===== src/rtl/spi_txn_scheduler_pkg.sv =====
// Shared types and default constants for the SPI transaction scheduler.
//   slave_sel_t   : one-hot target select (MPU=001, SHREG=010, FLASH=100), SEL_NONE when idle
//   sched_state_t : scheduler FSM states
//   next_sel()    : round-robin successor of a one-hot target
package spi_txn_scheduler_pkg;

  localparam int unsigned SIZE_W_DEF      = 13;
  localparam int unsigned CNT_W_DEF       = 14;
  localparam int unsigned SVC_FLASH_R_DEF = 40;
  localparam int unsigned SVC_FLASH_W_DEF = 48;
  localparam int unsigned SVC_MPU_DEF     = 8;
  localparam int unsigned SVC_SHREG_DEF   = 0;
  localparam int unsigned GAP_CYCLES_DEF  = 4;

  typedef enum logic [2:0] {
    SEL_NONE  = 3'b000,
    SEL_MPU   = 3'b001,
    SEL_SHREG = 3'b010,
    SEL_FLASH = 3'b100
  } slave_sel_t;

  typedef enum logic [1:0] {
    ST_IDLE  = 2'd0,
    ST_SETUP = 2'd1,
    ST_XFER  = 2'd2,
    ST_GAP   = 2'd3
  } sched_state_t;

  // Requester that gets top priority after the given one has been served.
  function automatic slave_sel_t next_sel(input slave_sel_t s);
    slave_sel_t n;
    case (s)
      SEL_MPU:   n = SEL_SHREG;
      SEL_SHREG: n = SEL_FLASH;
      default:   n = SEL_MPU;
    endcase
    return n;
  endfunction

endpackage


===== src/rtl/spi_txn_scheduler_if.sv =====
// Requester/SPI-master bundle of the scheduler.
//   master modport : system-controller side (drives requests, observes grants and CS lines)
//   slave modport  : scheduler side (samples requests, drives grants, CS, size and mode)
// Bit order of all 3-bit vectors: [0]=MPU [1]=SHREG [2]=FLASH.
interface spi_txn_scheduler_if #(
  parameter int unsigned SIZE_W = 13
);
  logic [2:0]             req_i;
  logic [2:0]             nrw_i;
  logic [2:0][SIZE_W-1:0] size_i;
  logic [2:0]             gnt_o;
  logic [2:0]             done_o;
  logic [2:0]             abort_o;
  logic                   cs_mpu_o;
  logic                   cs_shift_reg_o;
  logic                   cs_flash_o;
  logic [SIZE_W-1:0]      data_size_o;
  logic                   master_mode_nrw_o;
  logic                   busy_o;

  modport master (
    output req_i, nrw_i, size_i,
    input  gnt_o, done_o, abort_o, cs_mpu_o, cs_shift_reg_o, cs_flash_o,
           data_size_o, master_mode_nrw_o, busy_o
  );

  modport slave (
    input  req_i, nrw_i, size_i,
    output gnt_o, done_o, abort_o, cs_mpu_o, cs_shift_reg_o, cs_flash_o,
           data_size_o, master_mode_nrw_o, busy_o
  );
endinterface


===== src/rtl/spi_txn_scheduler_rr_arbiter3.sv =====
// Three-way round-robin arbiter.
//   clk_i, rst_ni : clock, async active-low reset
//   req_i[2:0]    : request levels ([0]=MPU [1]=SHREG [2]=FLASH)
//   grant_en_i    : the pick is taken this cycle; pointer advances past the winner
//   pick_c        : combinational one-hot winner (SEL_NONE when no request)
module spi_rr_arbiter3
  import spi_txn_scheduler_pkg::*;
(
  input  logic       clk_i,
  input  logic       rst_ni,
  input  logic [2:0] req_i,
  input  logic       grant_en_i,
  output slave_sel_t pick_c
);

  // Highest-priority requester for the next arbitration.
  slave_sel_t ptr_q;

  // Fixed search order starting at the pointer.
  always_comb begin
    pick_c = SEL_NONE;
    case (ptr_q)
      SEL_SHREG: begin
        if (req_i[1])      pick_c = SEL_SHREG;
        else if (req_i[2]) pick_c = SEL_FLASH;
        else if (req_i[0]) pick_c = SEL_MPU;
      end
      SEL_FLASH: begin
        if (req_i[2])      pick_c = SEL_FLASH;
        else if (req_i[0]) pick_c = SEL_MPU;
        else if (req_i[1]) pick_c = SEL_SHREG;
      end
      default: begin
        if (req_i[0])      pick_c = SEL_MPU;
        else if (req_i[1]) pick_c = SEL_SHREG;
        else if (req_i[2]) pick_c = SEL_FLASH;
      end
    endcase
  end

  // Pointer moves only when a grant is actually issued.
  always_ff @(posedge clk_i or negedge rst_ni) begin
    if (!rst_ni) begin
      ptr_q <= SEL_MPU;
    end else if (grant_en_i && (pick_c != SEL_NONE)) begin
      ptr_q <= next_sel(pick_c);
    end
  end

endmodule


===== src/rtl/spi_txn_scheduler.sv =====
// Shares one SPI master between MPU, SHREG and FLASH requesters, one transaction at a time.
//   clk_i, rst_ni : clock, async active-low reset
//   bus (slave)   : req/nrw/size in; gnt/done/abort pulses, one-hot CS lines,
//                   data_size and master_mode_nrw to the master, busy out
// Flow: IDLE (arbitrate, latch) -> SETUP (load bit count) -> XFER (CS high for
// exactly size+service cycles) -> GAP (GAP_CYCLES with all CS low) -> IDLE.
module spi_txn_scheduler
  import spi_txn_scheduler_pkg::*;
#(
  parameter int unsigned SIZE_W      = SIZE_W_DEF,
  parameter int unsigned CNT_W       = CNT_W_DEF,
  parameter int unsigned SVC_FLASH_R = SVC_FLASH_R_DEF,
  parameter int unsigned SVC_FLASH_W = SVC_FLASH_W_DEF,
  parameter int unsigned SVC_MPU     = SVC_MPU_DEF,
  parameter int unsigned SVC_SHREG   = SVC_SHREG_DEF,
  parameter int unsigned GAP_CYCLES  = GAP_CYCLES_DEF
) (
  input logic                clk_i,
  input logic                rst_ni,
  spi_txn_scheduler_if.slave bus
);

  localparam int unsigned GAP_W = $clog2(GAP_CYCLES + 1);

  sched_state_t      state_q;
  slave_sel_t        win_q;
  logic [SIZE_W-1:0] size_q;
  logic              nrw_q;
  logic [CNT_W-1:0]  cnt_q;
  logic [GAP_W-1:0]  gap_q;

  logic [2:0]        gnt_q;
  logic [2:0]        done_q;
  logic [2:0]        abort_q;
  logic [2:0]        cs_q;
  logic [SIZE_W-1:0] data_size_q;
  logic              mode_q;
  logic              busy_q;

  slave_sel_t        pick_c;
  logic [2:0]        pick_vec_c;
  logic [SIZE_W-1:0] pick_size_c;
  logic              pick_nrw_c;
  logic              pick_mode_c;
  logic              win_req_c;
  logic [CNT_W-1:0]  svc_c;
  logic [CNT_W-1:0]  cnt_load_c;

  spi_rr_arbiter3 u_arb (
    .clk_i      (clk_i),
    .rst_ni     (rst_ni),
    .req_i      (bus.req_i),
    .grant_en_i (state_q == ST_IDLE),
    .pick_c     (pick_c)
  );

  assign pick_vec_c = pick_c;

  // Size/direction of the arbitration winner.
  always_comb begin
    pick_size_c = '0;
    pick_nrw_c  = 1'b0;
    for (int i = 0; i < 3; i++) begin
      if (pick_vec_c[i]) begin
        pick_size_c = bus.size_i[i];
        pick_nrw_c  = bus.nrw_i[i];
      end
    end
  end

  // Only FLASH has a selectable direction; MPU always reads, SHREG always writes.
  always_comb begin
    pick_mode_c = 1'b0;
    case (pick_c)
      SEL_FLASH: pick_mode_c = pick_nrw_c;
      SEL_SHREG: pick_mode_c = 1'b1;
      default:   pick_mode_c = 1'b0;
    endcase
  end

  // Service overhead of the latched target; payload bits are added on top.
  always_comb begin
    svc_c = '0;
    case (win_q)
      SEL_FLASH: svc_c = nrw_q ? CNT_W'(SVC_FLASH_W) : CNT_W'(SVC_FLASH_R);
      SEL_MPU:   svc_c = CNT_W'(SVC_MPU);
      SEL_SHREG: svc_c = CNT_W'(SVC_SHREG);
      default:   svc_c = '0;
    endcase
  end

  assign cnt_load_c = CNT_W'(size_q) + svc_c;
  assign win_req_c  = |(bus.req_i & win_q);

  // Scheduler FSM with registered outputs.
  always_ff @(posedge clk_i or negedge rst_ni) begin
    if (!rst_ni) begin
      state_q     <= ST_IDLE;
      win_q       <= SEL_NONE;
      size_q      <= '0;
      nrw_q       <= 1'b0;
      cnt_q       <= '0;
      gap_q       <= '0;
      gnt_q       <= '0;
      done_q      <= '0;
      abort_q     <= '0;
      cs_q        <= '0;
      data_size_q <= '0;
      mode_q      <= 1'b0;
      busy_q      <= 1'b0;
    end else begin
      done_q  <= '0;
      abort_q <= '0;
      case (state_q)
        ST_IDLE: begin
          if (pick_c != SEL_NONE) begin
            state_q     <= ST_SETUP;
            win_q       <= pick_c;
            size_q      <= pick_size_c;
            nrw_q       <= pick_mode_c;
            gnt_q       <= pick_vec_c;
            data_size_q <= pick_size_c;
            mode_q      <= pick_mode_c;
            busy_q      <= 1'b1;
          end
        end

        ST_SETUP: begin
          if (!win_req_c || (cnt_load_c == '0)) begin
            // Dropped request aborts; an empty transaction completes without CS.
            state_q     <= ST_GAP;
            gap_q       <= GAP_W'(GAP_CYCLES - 1);
            gnt_q       <= '0;
            data_size_q <= '0;
            mode_q      <= 1'b0;
            if (!win_req_c) abort_q <= win_q;
            else            done_q  <= win_q;
          end else begin
            state_q <= ST_XFER;
            cnt_q   <= cnt_load_c;
            cs_q    <= win_q;
          end
        end

        ST_XFER: begin
          if (!win_req_c || (cnt_q == CNT_W'(1))) begin
            state_q     <= ST_GAP;
            gap_q       <= GAP_W'(GAP_CYCLES - 1);
            gnt_q       <= '0;
            cs_q        <= '0;
            data_size_q <= '0;
            mode_q      <= 1'b0;
            if (!win_req_c) abort_q <= win_q;
            else            done_q  <= win_q;
          end else begin
            cnt_q <= cnt_q - CNT_W'(1);
          end
        end

        ST_GAP: begin
          if (gap_q == '0) begin
            state_q <= ST_IDLE;
            busy_q  <= 1'b0;
          end else begin
            gap_q <= gap_q - GAP_W'(1);
          end
        end

        default: state_q <= ST_IDLE;
      endcase
    end
  end

  assign bus.gnt_o             = gnt_q;
  assign bus.done_o            = done_q;
  assign bus.abort_o           = abort_q;
  assign bus.cs_mpu_o          = cs_q[0];
  assign bus.cs_shift_reg_o    = cs_q[1];
  assign bus.cs_flash_o        = cs_q[2];
  assign bus.data_size_o       = data_size_q;
  assign bus.master_mode_nrw_o = mode_q;
  assign bus.busy_o            = busy_q;

  // Never more than one chip select active.
  cs_onehot_a: assert property (@(posedge clk_i) disable iff (!rst_ni) $onehot0(cs_q));

endmodule


===== src/flat_wrapper.sv =====
// flat-port wrapper written by rule: the top's interface ports become plain ports
module spi_txn_scheduler_flat import spi_txn_scheduler_pkg::*;
#(
  parameter int unsigned SIZE_W      = SIZE_W_DEF,
  parameter int unsigned CNT_W       = CNT_W_DEF,
  parameter int unsigned SVC_FLASH_R = SVC_FLASH_R_DEF,
  parameter int unsigned SVC_FLASH_W = SVC_FLASH_W_DEF,
  parameter int unsigned SVC_MPU     = SVC_MPU_DEF,
  parameter int unsigned SVC_SHREG   = SVC_SHREG_DEF,
  parameter int unsigned GAP_CYCLES  = GAP_CYCLES_DEF
)
  (clk_i, rst_ni, bus_req_i, bus_nrw_i, bus_size_i, bus_gnt_o, bus_done_o, bus_abort_o, bus_cs_mpu_o, bus_cs_shift_reg_o, bus_cs_flash_o, bus_data_size_o, bus_master_mode_nrw_o, bus_busy_o);
  spi_txn_scheduler_if #(.SIZE_W(SIZE_W)) bus_i ();
  input logic clk_i;
  input logic rst_ni;
  input wire logic [$bits(bus_i.req_i)-1:0] bus_req_i;
  input wire logic [$bits(bus_i.nrw_i)-1:0] bus_nrw_i;
  input wire logic [$bits(bus_i.size_i)-1:0] bus_size_i;
  output wire logic [$bits(bus_i.gnt_o)-1:0] bus_gnt_o;
  output wire logic [$bits(bus_i.done_o)-1:0] bus_done_o;
  output wire logic [$bits(bus_i.abort_o)-1:0] bus_abort_o;
  output wire logic [$bits(bus_i.cs_mpu_o)-1:0] bus_cs_mpu_o;
  output wire logic [$bits(bus_i.cs_shift_reg_o)-1:0] bus_cs_shift_reg_o;
  output wire logic [$bits(bus_i.cs_flash_o)-1:0] bus_cs_flash_o;
  output wire logic [$bits(bus_i.data_size_o)-1:0] bus_data_size_o;
  output wire logic [$bits(bus_i.master_mode_nrw_o)-1:0] bus_master_mode_nrw_o;
  output wire logic [$bits(bus_i.busy_o)-1:0] bus_busy_o;
  assign bus_i.req_i = bus_req_i;
  assign bus_i.nrw_i = bus_nrw_i;
  assign bus_i.size_i = bus_size_i;
  assign bus_gnt_o = bus_i.gnt_o;
  assign bus_done_o = bus_i.done_o;
  assign bus_abort_o = bus_i.abort_o;
  assign bus_cs_mpu_o = bus_i.cs_mpu_o;
  assign bus_cs_shift_reg_o = bus_i.cs_shift_reg_o;
  assign bus_cs_flash_o = bus_i.cs_flash_o;
  assign bus_data_size_o = bus_i.data_size_o;
  assign bus_master_mode_nrw_o = bus_i.master_mode_nrw_o;
  assign bus_busy_o = bus_i.busy_o;
  spi_txn_scheduler #(.SIZE_W(SIZE_W), .CNT_W(CNT_W), .SVC_FLASH_R(SVC_FLASH_R), .SVC_FLASH_W(SVC_FLASH_W), .SVC_MPU(SVC_MPU), .SVC_SHREG(SVC_SHREG), .GAP_CYCLES(GAP_CYCLES)) u_core (.clk_i(clk_i), .rst_ni(rst_ni), .bus(bus_i));
endmodule

===== config.mk =====
export PLATFORM = asap7
export DESIGN_NAME = spi_txn_scheduler_flat
export DESIGN_NICKNAME = d
export VERILOG_FILES = /design/src/rtl/spi_txn_scheduler_pkg.sv /design/src/rtl/spi_txn_scheduler_if.sv /design/src/rtl/spi_txn_scheduler_rr_arbiter3.sv /design/src/rtl/spi_txn_scheduler.sv /design/src/flat_wrapper.sv
export SDC_FILE = /design/constraint.sdc
export NUM_CORES = 1
export LEC_CHECK = 0
export BUFFER_PORTS_ARGS = -buffer_cell BUFx2_ASAP7_75t_R
export CAP_MARGIN = 20
export CORE_UTILIZATION = 55
export CORNER = BC
export CTS_BUF_LIST = BUFx2_ASAP7_75t_R BUFx4_ASAP7_75t_R BUFx8_ASAP7_75t_R
export CTS_CLUSTER_DIAMETER = 10
export DETAILED_ROUTE_END_ITERATION = 16
export PLACE_DENSITY = 0.81
export SLEW_MARGIN = 20
export SYNTH_ARGS = -nofsm -noshare
export SYNTH_HDL_FRONTEND = slang
export SYNTH_SLANG_ARGS = --single-unit

===== constraint.sdc =====
# times in ps, capacitances in fF
create_clock -name clk_i -period 370 [get_ports clk_i]
set_input_delay 55.5 -clock clk_i [delete_from_list [all_inputs] [get_ports clk_i]]
set_output_delay 55.5 -clock clk_i [all_outputs]
set_load 2 [all_outputs]

==> reports/summary.txt, run 1 <==
outcome - finished, final reports clean
critical path endpoint category - flip-flop
Switch Pwr - 649.3 uW
Die Ht - 12.30 um
average routed wire per standard cell - 1.866 um
PortBufs - 71
dominant cell type by area after synthesis - DFFASRHQNx1
Post CTS Setup Buffer Count - 0
post-synth cell types - 39
final worst-path cycle share - 0.9146
Layout area overhead - 17.07%
sequential fraction of the synthesis area - 0.4158
core area - 102.5 um^2
min Tclk post-route - 338.4 ps
Sw Share - 0.4360
Required @ worst endpoint - 403 ps
Clock power frac - 0.102
routed vias/inst - 7.132
synth warn - 1
clock-pin slew on the worst setup and hold paths - 24 ps
Sink Count - 64
FF/Latch Area - 24.26 um^2
Yosys top cell area share - 0.4158
r2r startpoint - u_core.win_q[2]$_DFFE_PN0P_
Routed Antenna Nets - 0
post-cts resize count - 0
CTS H-Tree Depth - 3
GRT overflow - 0
GR Util All Layers - 0.09827
Worst-Skew Late Latency - 46 ps
setup_tns - 0 ps
ANT cells - 0
Worst VDD drop - 5.613 mV
r2r endpoint - u_core.cnt_q[13]$_DFFE_PN0P_
Total Power - 1.489 mW
origin of the worst setup path - u_core.win_q[2]$_DFFE_PN0P_
final core area utilization - 0.6664
Slew headroom - 0.5622
Worst Hold Class - input port to asynchronous set/reset pin
Synth async-reset ratio - 1.000
Pint - 839.9 uW
pwr dens - 21,800 nW/um^2
max-slew violations - 0
Comb pwr share - 0.581
critical path class - flip-flop to flip-flop
predominant post-synthesis flop cell - DFFASRHQNx1
total CTS buffers - 9
# IOs - 74
Post-Syn Instances - 419
maxcap violations - 0
Iteration-0 DRC Markers - 97
Fin Hold WS - 18.00 ps
FMAX - 2955 MHz
# rows - 37
FILL cells - 528
CTS root buf - BUFx2
DP Wirelength - 895.4 um
R2R cell count - 9
full die area - 151.3 um^2
part of the power in registers - 0.317
Syn Std Cell Area - 58.35 um^2
Tightest Pin Transition - 140.1 ps
largest net degree at the start of global routing - 39
maximum fanout along the worst path - 19
pre-CTS WS - 40.40 ps
register-to-register setup slack - 32 ps
area used by multi-input combinational logic - 29.47 um^2
chip width - 12.30 um
Critical Path Sink - u_core.cnt_q[13]$_DFFE_PN0P_
setup violators final - 0
Hold Fails Final Rpt - 0
top cells by area, synth - DFFASRHQNx1, AO21x1, AND2x2
first-pass GRT wire length - 1941 um
Setup WS post-layout - 31.59 ps
crit path DAT - 371 ps
initial core utilization - 0.5693
synthesized area per cell - 0.1393 um^2
residual DRC count - 0
DR vias - 4,472
DRT Wirelength - 1170 um
GPL Wtd Cong - 0.5739
Hold-fix buffers, CTS - 0
Leakage - 33.91 nW
share of cells above drive strength 1 - 0.3671
unrepaired setup endpoints after global routing - false
number of synthesized register bits - 64
CTS tree - done
vias in the first global route - 4,291
Fin Clk Skew - 3.991 ps
startpoint class of the critical path - flip-flop
Clock Path Buffers - 2
nets - 595
drt first pass iters - 3
[sequential cells by signal (all words and copies together) (netlist names)]
| name | count |
|---|---|
| u_core.u_arb.ptr_q | 3 |
| u_core.cnt_q | 14 |
| u_core.bus.abort_o | 3 |
| u_core.nrw_q | 1 |
| u_core.bus.gnt_o | 3 |
| u_core.bus.done_o | 3 |
| u_core.bus.master_mode_nrw_o | 1 |
| u_core.win_q | 1 |
| u_core.state_q | 2 |
| u_core.gap_q | 3 |
| u_core.size_q | 13 |
| u_core.cs_q | 3 |
| u_core.bus.busy_o | 1 |
| u_core.bus.data_size_o | 13 |
[layer usage]
layer,vias to the layer above,GRT usage,share of wire,wire (um)
M7,-,0,0,0
M6,0,0,0,0
M5,0,0.02611,0.028,33
M4,38,0.04095,0.13,154
M3,323,0.2066,0.50,589
M2,2427,0.2063,0.34,393
M1,1684,-,-,-
[layout make-up]
type,instances,area share
sequential,64,0.3552
clock buffer,11,0.01323
timing repair buffer,77,0.08346
clock inverter,5,0.005550
inverter,58,0.03863
tie,64,0.04098
multi-input combinational,274,0.4314
tap,74,0.03159
[placed cells by master, fill, tap and decap left out, types with 2 or more instances in the layout]
master | synthesis | layout
AND2x2 | 28 | 28
AND3x1 | 25 | 25
AND4x1 | 4 | 4
AO21x1 | 32 | 32
AO21x2 | 11 | 11
AO221x1 | 2 | 2
AO222x2 | 14 | 14
AO32x1 | 11 | 11
AOI21x1 | 10 | 10
BUFx2 | 15 | 81
BUFx3 | 3 | 6
DFFASRHQNx1 | 64 | 64
INVx1 | 56 | 56
INVx3 | 0 | 2
INVx4 | 1 | 3
NAND2x1 | 20 | 20
NOR2x1 | 16 | 16
NOR3x1 | 2 | 2
OA211x2 | 15 | 15
OA21x2 | 19 | 19
OA22x2 | 6 | 6
OAI21x1 | 12 | 12
OAI22x1 | 8 | 8
OR2x2 | 4 | 4
OR3x1 | 10 | 10
OR4x1 | 5 | 5
OR5x1 | 3 | 3
TIEHIx1 | 1 | 64
XNOR2x1 | 2 | 2
XNOR2x2 | 7 | 7
[power by group through the flow]
stage | combinational, mW | sequential, mW | clock [mW]
2_1_floorplan | 0.800 | 0.442 | 0
4_1_cts | 0.861 | 0.472 | 0.154
6_report | 0.865 | 0.473 | 0.152
3_3_place_gp | 0.847 | 0.478 | 0
3_5_place_dp | 0.859 | 0.480 | 0
5_1_grt | 0.901 | 0.480 | 0.162
[kinds of logic after synthesis]
logic type | after synthesis | share of synthesized area
xor gates and xnor gates | 10 | 0.02799
AOI/OAI and AO/OA | 144 | 0.2891
and+or+nand+nor | 120 | 0.1879
buffers and inverters | 80 | 0.07846
other | 1 | 0.0007496
DFF | 64 | 0.4158
[cells in the mapped netlist (4+ instances only)]
library cell	instances
OAI21x1	12
AO21x2	11
NAND2x1	20
BUFx2	15
DFFASRHQNx1	64
AND4x1	4
OA22x2	6
AND3x1	25
OR4x1	5
XNOR2x2	7
OR3x1	10
AO222x2	14
AND2x2	28
INVx1	56
BUFx6f	4
AOI21x1	10
OA211x2	15
OAI22x1	8
OR2x2	4
AO21x1	32
AO32x1	11
OA21x2	19
NOR2x1	16
[per-stage QoR]
stage               instance area (um^2)  std cells
detailed placement                 67.02        611
global route                       68.31        627
global placement                   67.02        611
CTS                                68.31        627
floorplan                          61.10        482
finish                             68.31        627
[worst max-delay path: stages (launching register included)]
cell	delay [ps]
DFFASRHQNx1	71
INVx5	16
AND3x2	29
XNOR2x2	29
AO221x1	20
OA211x2	29
OR5x1	33
BUFx3	25
NAND2x2	34
OA211x2	31
[worst min path at each step]
stage | start | to | slack, ps | cells past startpoint
4_1_cts | rst_ni | u_core.cnt_q[12]$_DFFE_PN0P_ | 19 | 1
5_1_grt | rst_ni | u_core.cnt_q[12]$_DFFE_PN0P_ | 16 | 1
3_3_place_gp | u_core.gap_q[2]$_DFFE_PN0P_ | u_core.gap_q[2]$_DFFE_PN0P_ | 40 | 1
6_report | rst_ni | u_core.cnt_q[12]$_DFFE_PN0P_ | 18 | 1
3_5_place_dp | u_core.gap_q[2]$_DFFE_PN0P_ | u_core.gap_q[2]$_DFFE_PN0P_ | 40 | 1
2_1_floorplan | rst_ni | u_core.u_arb.ptr_q[0]$_DFFE_PN1P_ | 30 | 0
Power figures use the tool's default switching activity.
==> run 2, diff against run 1 <==
--- a/config.mk
+++ b/config.mk
@@ -7,13 +7,15 @@
 export LEC_CHECK = 0
 export BUFFER_PORTS_ARGS = -buffer_cell BUFx2_ASAP7_75t_R
 export CAP_MARGIN = 20
-export CORE_UTILIZATION = 55
+export CORE_UTILIZATION = 30
 export CORNER = BC
 export CTS_BUF_LIST = BUFx2_ASAP7_75t_R BUFx4_ASAP7_75t_R BUFx8_ASAP7_75t_R
 export CTS_CLUSTER_DIAMETER = 10
 export DETAILED_ROUTE_END_ITERATION = 16
-export PLACE_DENSITY = 0.81
+export PLACE_DENSITY = 0.51
 export SLEW_MARGIN = 20
 export SYNTH_ARGS = -nofsm -noshare
 export SYNTH_HDL_FRONTEND = slang
+export SYNTH_HIERARCHICAL = 1
+export SYNTH_MINIMUM_KEEP_SIZE = 0
 export SYNTH_SLANG_ARGS = --single-unit
==> reports/summary.txt, run 2 <==
Fin Clk Skew - 3.048 ps (-0.9437 ps)
post-synth cell types - 44 (+13%)
average routed wire per standard cell - 2.065 um (+11%)
synth warn - 34 (+33)
Worst Hold Class - input port to asynchronous set/reset pin
DR vias - 4,517 (+1.0%)
Tightest Pin Transition - 99.49 ps (-40.60 ps)
CTS root buf - BUFx4
Slew headroom - 0.6891 (+0.1269)
Leakage - 33.46 nW (-1.3%)
Comb pwr share - 0.537 (-0.044)
nets - 599 (+0.67%)
Critical Path Sink - u_core/bus.data_size_o[3]$_DFFE_PN0P_
PortBufs - 71 (unchanged)
Fin Hold WS - 14.56 ps (-3.446 ps)
r2r startpoint - u_core/win_q[0]$_DFFE_PN0P_
Post-Syn Instances - 432 (+3.1%)
dominant cell type by area after synthesis - DFFASRHQNx1
Buf/Inv on CP - 2 (unchanged)
Die Ht - 16.38 um (+33%)
Post CTS Setup Buffer Count - 0 (unchanged)
part of the power in registers - 0.346 (+0.029)
outcome - finished, final reports clean
setup_tns - 0 ps (unchanged)
Sink Count - 66 (+3.1%)
register name with the most flops - u_core/cnt_q
Pint - 881.2 uW (+4.9%)
DRT Wirelength - 1365 um (+17%)
Worst VDD drop - 4.972 mV (-11%)
# IOs - 74 (unchanged)
clock-pin slew on the worst setup and hold paths - 18 ps (-6 ps)
predominant post-synthesis flop cell - DFFASRHQNx1
initial core utilization - 0.3086 (-0.2607)
Clock power frac - 0.117 (+0.015)
chip width - 16.38 um (+33%)
origin of the worst setup path - u_core/win_q[0]$_DFFE_PN0P_
critical path's slowest cell - DFFASRHQNx1
Hold Fails Final Rpt - 0 (unchanged)
routed vias/inst - 6.834 (-4.2%)
max-slew violations - 0 (unchanged)
largest net degree at the start of global routing - 48 (+23%)
gr busiest metal - M2
synthesized area per cell - 0.1435 um^2 (+3.0%)
critical path endpoint category - flip-flop
setup violators final - 0 (unchanged)
Clock Path Buffers - 2 (unchanged)
design area - 72.11 um^2 (+5.6%)
core area - 200.9 um^2 (+96%)
number of synthesized register bits - 66 (+3.1%)
final worst-path cycle share - 0.8229 (-0.09174)
Synth async-reset ratio - 1.000 (unchanged)
Required @ worst endpoint - 404 ps (about the same)
min Tclk post-route - 304.5 ps (-33.94 ps)
register-to-register setup slack - 66 ps (+34 ps)
Routed Antenna Nets - 0 (unchanged)
Hold-fix buffers, CTS - 0 (unchanged)
most frequent CP cell - OAI21x1
DP Wirelength - 1047 um (+17%)
# rows - 52 (+41%)
Yosys top cell area share - 0.4036 (-0.01222)
Layout area overhead - 16.32%
total CTS buffers - 9 (unchanged)
R2R cell count - 8 (-1)
most frequent cells in the layout - BUFx2, DFFASRHQNx1, TIEHIx1
residual DRC count - 0 (unchanged)
final core area utilization - 0.3589 (-0.3075)
GPL Wtd Cong - 0.5500 (-4.2%)
FMAX - 3284 MHz (+11%)
GR Util All Layers - 0.06438 (-0.03389)
first-pass GRT wire length - 2200 um (+13%)
CTS tree - done
critical path class - flip-flop to flip-flop
largest stage delay on the critical path - 73 ps (+2 ps)
Worst-Skew Late Latency - 48 ps (+2 ps)
M4 Usage GRT - 0.02952 (-0.01142)
critical path depth - 8 (-1)
CP cell instances - INVx3 -> OA211x2 -> OR5x1 -> NAND2x1 -> OAI21x1 -> AO22x1 -> BUFx3 -> OAI21x1
Largest register FFs - 14 (unchanged)
GRT M3 Usage - 0.1206 (-0.08597)
commonest non-fill, non-tap cell in the layout - BUFx2
CTS H-Tree Depth - 3 (unchanged)
vias in the first global route - 4,211 (-1.9%)
maximum fanout along the worst path - 13 (-6)
full die area - 268.1 um^2 (+77%)
top cells by area, synth - DFFASRHQNx1, OAI21x1, NAND2x1
sequential fraction of the synthesis area - 0.4036 (-0.01222)
placed cell areas - 70.52 um^2 (+5.2%)
unrepaired setup endpoints after global routing - false
crit path DAT - 339 ps (-33 ps)
Switch Pwr - 745.9 uW (+15%)
startpoint class of the critical path - flip-flop
GRT overflow - 0 (unchanged)
maxcap violations - 0 (unchanged)
Syn Std Cell Area - 61.99 um^2 (+6.2%)
r2r endpoint - u_core/bus.data_size_o[3]$_DFFE_PN0P_
most common cell in the synthesized netlist - DFFASRHQNx1
share of cells above drive strength 1 - 0.3160 (-0.05111)
drt first pass iters - 4 (+1)
Iteration-0 DRC Markers - 125 (+29%)
synth cell count leaders - DFFASRHQNx1, INVx1, OAI21x1
post-cts resize count - 0 (unchanged)
critical path's top delay family - compound AO/OA/AOI/OAI gates
ANT cells - 0 (unchanged)
grt M2 use - 0.1517 (-0.05461)
Sw Share - 0.4584 (+0.02239)
pwr dens - 22,560 nW/um^2 (+3.5%)
## run 2: cell count changes in the layout (fill, tap and decap cells not counted), moves of 10 or more
cell	before	now
AO21x1	32	18
AND2x2	28	16
AO21x2	11	0
OAI21x1	12	43
AO221x1	2	14
AO32x1	11	0
BUFx2	81	71
AO222x2	14	1
## run 2: metrics by stage
stage               instances  setup WS, ps  total power, mW
detailed placement        645         59.32            1.448
CTS                       661         67.34            1.635
floorplan                 496         108.2            1.370
global route              661         58.24            1.692
global placement          645         63.40            1.441
finish                    661         65.54            1.627
## run 2: kinds of logic (layout without fill, tap and decap cells)
logic type | count (synthesis) | in the layout | synth area share
other cells | 2 | 66 | 0.001411
flops | 66 | 66 | 0.4036
xor+xnor | 8 | 8 | 0.02070
simple gates | 119 | 119 | 0.1877
compound gates | 152 | 152 | 0.2975
buf+inv | 85 | 146 | 0.08913
## run 2: power groups by stage
stage / Combinational (mW) / Clock (mW) / Sequential [mW]
finish: 0.874 / 0.190 / 0.564
detailed placement: 0.877 / 0 / 0.571
floorplan: 0.866 / 0 / 0.504
global route: 0.917 / 0.201 / 0.574
CTS: 0.878 / 0.193 / 0.564
global placement: 0.871 / 0 / 0.569
## run 2: how the worst min path moves through the flow
stage | end | from
finish | u_core/cnt_q[13]$_DFFE_PN0P_ | rst_ni
global route | u_core/cnt_q[13]$_DFFE_PN0P_ | rst_ni
CTS | u_core/cnt_q[13]$_DFFE_PN0P_ | rst_ni
detailed placement | u_core/gap_q[2]$_DFFE_PN0P_ | u_core/gap_q[2]$_DFFE_PN0P_
global placement | u_core/gap_q[2]$_DFFE_PN0P_ | u_core/gap_q[2]$_DFFE_PN0P_
floorplan | u_core/u_arb/ptr_q[0]$_DFFE_PN1P_ | rst_ni
## run 2: area by class of cell
type	count	area, um^2
sequential	66	25.02
clock inverter	6	0.4957
clock buffer	10	1.094
inverter	53	2.406
multi-input combinational	279	31.36
tap	104	3.033
tie	66	2.887
fill	1001	128.8
timing repair buffer	77	5.817
## run 2: routing by layer
layer	routed length, um	part of all wire
M3	632	0.46
M4	120	0.088
M6	0	0
M5	26	0.019
M2	585	0.43
M7	0	0
==> run 3, diff against run 2 <==
--- a/config.mk
+++ b/config.mk
@@ -5,6 +5,7 @@
 export SDC_FILE = /design/constraint.sdc
 export NUM_CORES = 1
 export LEC_CHECK = 0
+export ABC_AREA = 1
 export BUFFER_PORTS_ARGS = -buffer_cell BUFx2_ASAP7_75t_R
 export CAP_MARGIN = 20
 export CORE_UTILIZATION = 30
@@ -12,7 +13,7 @@
 export CTS_BUF_LIST = BUFx2_ASAP7_75t_R BUFx4_ASAP7_75t_R BUFx8_ASAP7_75t_R
 export CTS_CLUSTER_DIAMETER = 10
 export DETAILED_ROUTE_END_ITERATION = 16
-export PLACE_DENSITY = 0.51
+export PLACE_DENSITY = 0.53
 export SLEW_MARGIN = 20
 export SYNTH_ARGS = -nofsm -noshare
 export SYNTH_HDL_FRONTEND = slang
==> constraint.sdc (replaced) <==
# times in ps, capacitances in fF
create_clock -name clk_i -period 260 [get_ports clk_i]
set_input_delay 39 -clock clk_i [delete_from_list [all_inputs] [get_ports clk_i]]
set_output_delay 39 -clock clk_i [all_outputs]
set_load 2 [all_outputs]
==> reports/summary.txt, run 3 <==
critical path's top delay family - buffers and inverters
CP cell instances - BUFx6f -> BUFx6f -> INVx4 -> NAND3x2 -> INVx2 -> OAI21x1 -> NOR2x2 -> BUFx3 -> OAI21x1 -> NOR2x1 -> NAND2x1 -> OAI21x1 -> NAND2x2 -> AOI21x1 -> BUFx6f -> OAI21x1
Clock power frac - 0.094 (-0.023)
crit path DAT - 298 ps (-40 ps)
GRT overflow - 0 (unchanged)
failing checks - setup timing
critical path's slowest cell - DFFASRHQNx1
nets - 721 (+20%)
average routed wire per standard cell - 1.653 um (-20%)
Synth async-reset ratio - 1.000 (unchanged)
Yosys top cell area share - 0.3944 (-0.009183)
Largest register FFs - 14 (unchanged)
Worst-Skew Late Latency - 47 ps (about the same)
register-to-register setup slack - -6 ps (-72 ps)
vias in the first global route - 4,331 (+2.8%)
Fin Clk Skew - 3.393 ps (+0.3449 ps)
critical path class - flip-flop to flip-flop
dominant cell type by area after synthesis - DFFASRHQNx1
final worst-path cycle share - 1.023 (+0.2002)
first-pass GRT wire length - 2098 um (-4.6%)
Layout area overhead - 29.51%
maximum fanout along the worst path - 7 (-6)
startpoint class of the critical path - flip-flop
synth cell count leaders - INVx1, DFFASRHQNx1, OAI21x1
max-slew violations - 0 (unchanged)
critical path endpoint category - flip-flop
DP Wirelength - 1049 um (+0.24%)
Routed Antenna Nets - 0 (unchanged)
number of synthesized register bits - 66 (unchanged)
unrepaired setup endpoints after global routing - true
most common cell in the synthesized netlist - INVx1
Pint - 1.444 mW (+64%)
FMAX - 3759 MHz (+14%)
full die area - 273.6 um^2 (+2.0%)
# IOs - 74 (unchanged)
wire length on M4 - 102 um (-15%)
Leakage - 44.34 nW (+33%)
setup violators final - 31 (+31)
Required @ worst endpoint - 292 ps (-112 ps)
pwr dens - 33,070 nW/um^2 (+47%)
residual DRC count - 0 (unchanged)
most frequent CP cell - OAI21x1
Total Power - 2.717 mW (+67%)
placed cell areas - 78.37 um^2 (+11%)
PortBufs - 71 (unchanged)
final core area utilization - 0.3967 (+0.03779)
predominant post-synthesis flop cell - DFFASRHQNx1
Setup WS post-layout - -6.003 ps (-71.54 ps)
synthesized area per cell - 0.1313 um^2 (-8.5%)
Slew headroom - 0.6569 (-0.03220)
CTS root buf - BUFx4
maxcap violations - 0 (unchanged)
part of the power in registers - 0.260 (-0.086)
Sink Count - 66 (unchanged)
design area - 82.16 um^2 (+14%)
commonest non-fill, non-tap cell in the layout - INVx1
largest stage delay on the critical path - 43 ps (-30 ps)
total CTS buffers - 9 (unchanged)
Post-Syn Instances - 483 (+12%)
chip width - 16.54 um (+1.0%)
Hold Fails Final Rpt - 0 (unchanged)
most frequent cells in the layout - INVx1, BUFx2, DFFASRHQNx1, TIEHIx1, OAI21x1
sequential fraction of the synthesis area - 0.3944 (-0.009183)
core area - 207.1 um^2 (+3.1%)
Worst VDD drop - 6.585 mV (+32%)
Worst Hold Class - input port to asynchronous set/reset pin
routed vias/inst - 5.811 (-15%)
GR Util All Layers - 0.05829 (-0.006088)
Syn Std Cell Area - 63.44 um^2 (+2.3%)
largest net degree at the start of global routing - 36 (-25%)
Sw Share - 0.4684 (+0.009934)
Iteration-0 DRC Markers - 66 (-47%)
DRT M2 WL - 567 um (-3.1%)
DR WL M3 - 592 um (-6.3%)
Buf/Inv on CP - 6 (+4)
top cells by area, synth - DFFASRHQNx1, OAI21x1, NAND2x1
ANT cells - 0 (unchanged)
register name with the most flops - u_core/cnt_q
clock-pin slew on the worst setup and hold paths - 17 ps (-2 ps)
DR vias - 4,556 (+0.86%)
# rows - 53 (+1.9%)
drt first pass iters - 3 (-1)
Clock Path Buffers - 2 (unchanged)
CTS H-Tree Depth - 3 (unchanged)
Switch Pwr - 1.272 mW (+71%)
Die Ht - 16.54 um (+1.0%)
Tightest Pin Transition - 109.8 ps (+10.30 ps)
DRT Wirelength - 1296 um (-5.1%)
min Tclk post-route - 266.0 ps (-38.46 ps)
outcome - finished, violations left
post-synth cell types - 34 (-23%)
CTS tree - done
Comb pwr share - 0.646 (+0.109)
GPL Wtd Cong - 0.5390 (-2.0%)
share of cells above drive strength 1 - 0.3481 (+0.03210)
synth warn - 34 (unchanged)
initial core utilization - 0.3063 (-0.002238)
[run 3: cell families after synthesis]
kind of cell / count (synthesis) / share of synthesized area
other: 2 / 0.001379
AO/OA/AOI/OAI: 130 / 0.2335
AND/OR/NAND/NOR: 174 / 0.2675
buffers and inverters: 103 / 0.08297
flip-flops: 66 / 0.3944
XOR/XNOR: 8 / 0.02023
[run 3: stage by stage]
| step | setup slack [ps] | hold slack, ps | setup TNS [ps] | std cells |
|---|---|---|---|---|
| after floorplan | -28.27 | 13.21 | -485.9 | 547 |
| after CTS | -7.206 | 9.875 | -135.8 | 773 |
| after detailed placement | -3.091 | 36.64 | -15.54 | 755 |
| final | -6.003 | 9.891 | -101.5 | 784 |
| after global routing | -17.25 | 9.721 | -512.9 | 784 |
| after global placement | -1.472 | 36.61 | -7.284 | 755 |
[run 3: path summary, 6_finish.rpt]
kind | endpoint | cells after the start | from
hold / removal | u_core/bus.done_o[2]$_DFF_PN0_ | 1 | rst_ni
max in group asynchronous | u_core/size_q[7]$_DFFE_PN0P_ | 2 | rst_ni
setup reg to reg | u_core/bus.data_size_o[0]$_DFFE_PN0P_ | 16 | u_core/win_q[0]$_DFFE_PN0P_
hold reg to reg | u_core/gap_q[2]$_DFFE_PN0P_ | 1 | u_core/gap_q[2]$_DFFE_PN0P_
min in group clk_i | u_core/bus.data_size_o[5]$_DFFE_PN0P_ | 5 | bus_size_i[18]
setup / recovery | u_core/bus.data_size_o[0]$_DFFE_PN0P_ | 16 | u_core/win_q[0]$_DFFE_PN0P_
[run 3: final cells by class]
type                            count  area [um^2]
Clock buffer                       10        1.094
Clock inverter                      5       0.3645
Fill cell                        1081        124.9
Inverter                           88        4.082
Multi-Input combinational cell    312        34.18
Sequential cell                    66        25.02
Tap cell                          106        3.091
Tie cell                           66        2.887
Timing Repair Buffer              131        11.45
[run 3: power groups by stage]
| stage | combinational, mW | sequential (mW) | clock (mW) |
|---|---|---|---|
| after floorplan | 1.28 | 0.712 | 0 |
| after global placement | 1.63 | 0.716 | 0 |
| after detailed placement | 1.64 | 0.718 | 0 |
| after CTS | 1.67 | 0.709 | 0.259 |
| after global routing | 1.84 | 0.720 | 0.272 |
| final | 1.76 | 0.708 | 0.254 |
[run 3: metal layers]
layer	vias up	track usage	part of all wire
M1	1870	-	-
M2	2494	0.1406	0.44
M3	165	0.1067	0.46
M4	27	0.02124	0.079
M5	0	0.01908	0.025
M6	0	0	0
M7	-	0	0
[run 3: timing repair]
item | in CTS | in global routing
cloned | 1 | 1
setup buffers | 2 | 10
gates resized for setup | 5 | 17
hold buffers | 0 | 0
pin swaps | 11 | 5
setup endpoints to repair | 35 | 53
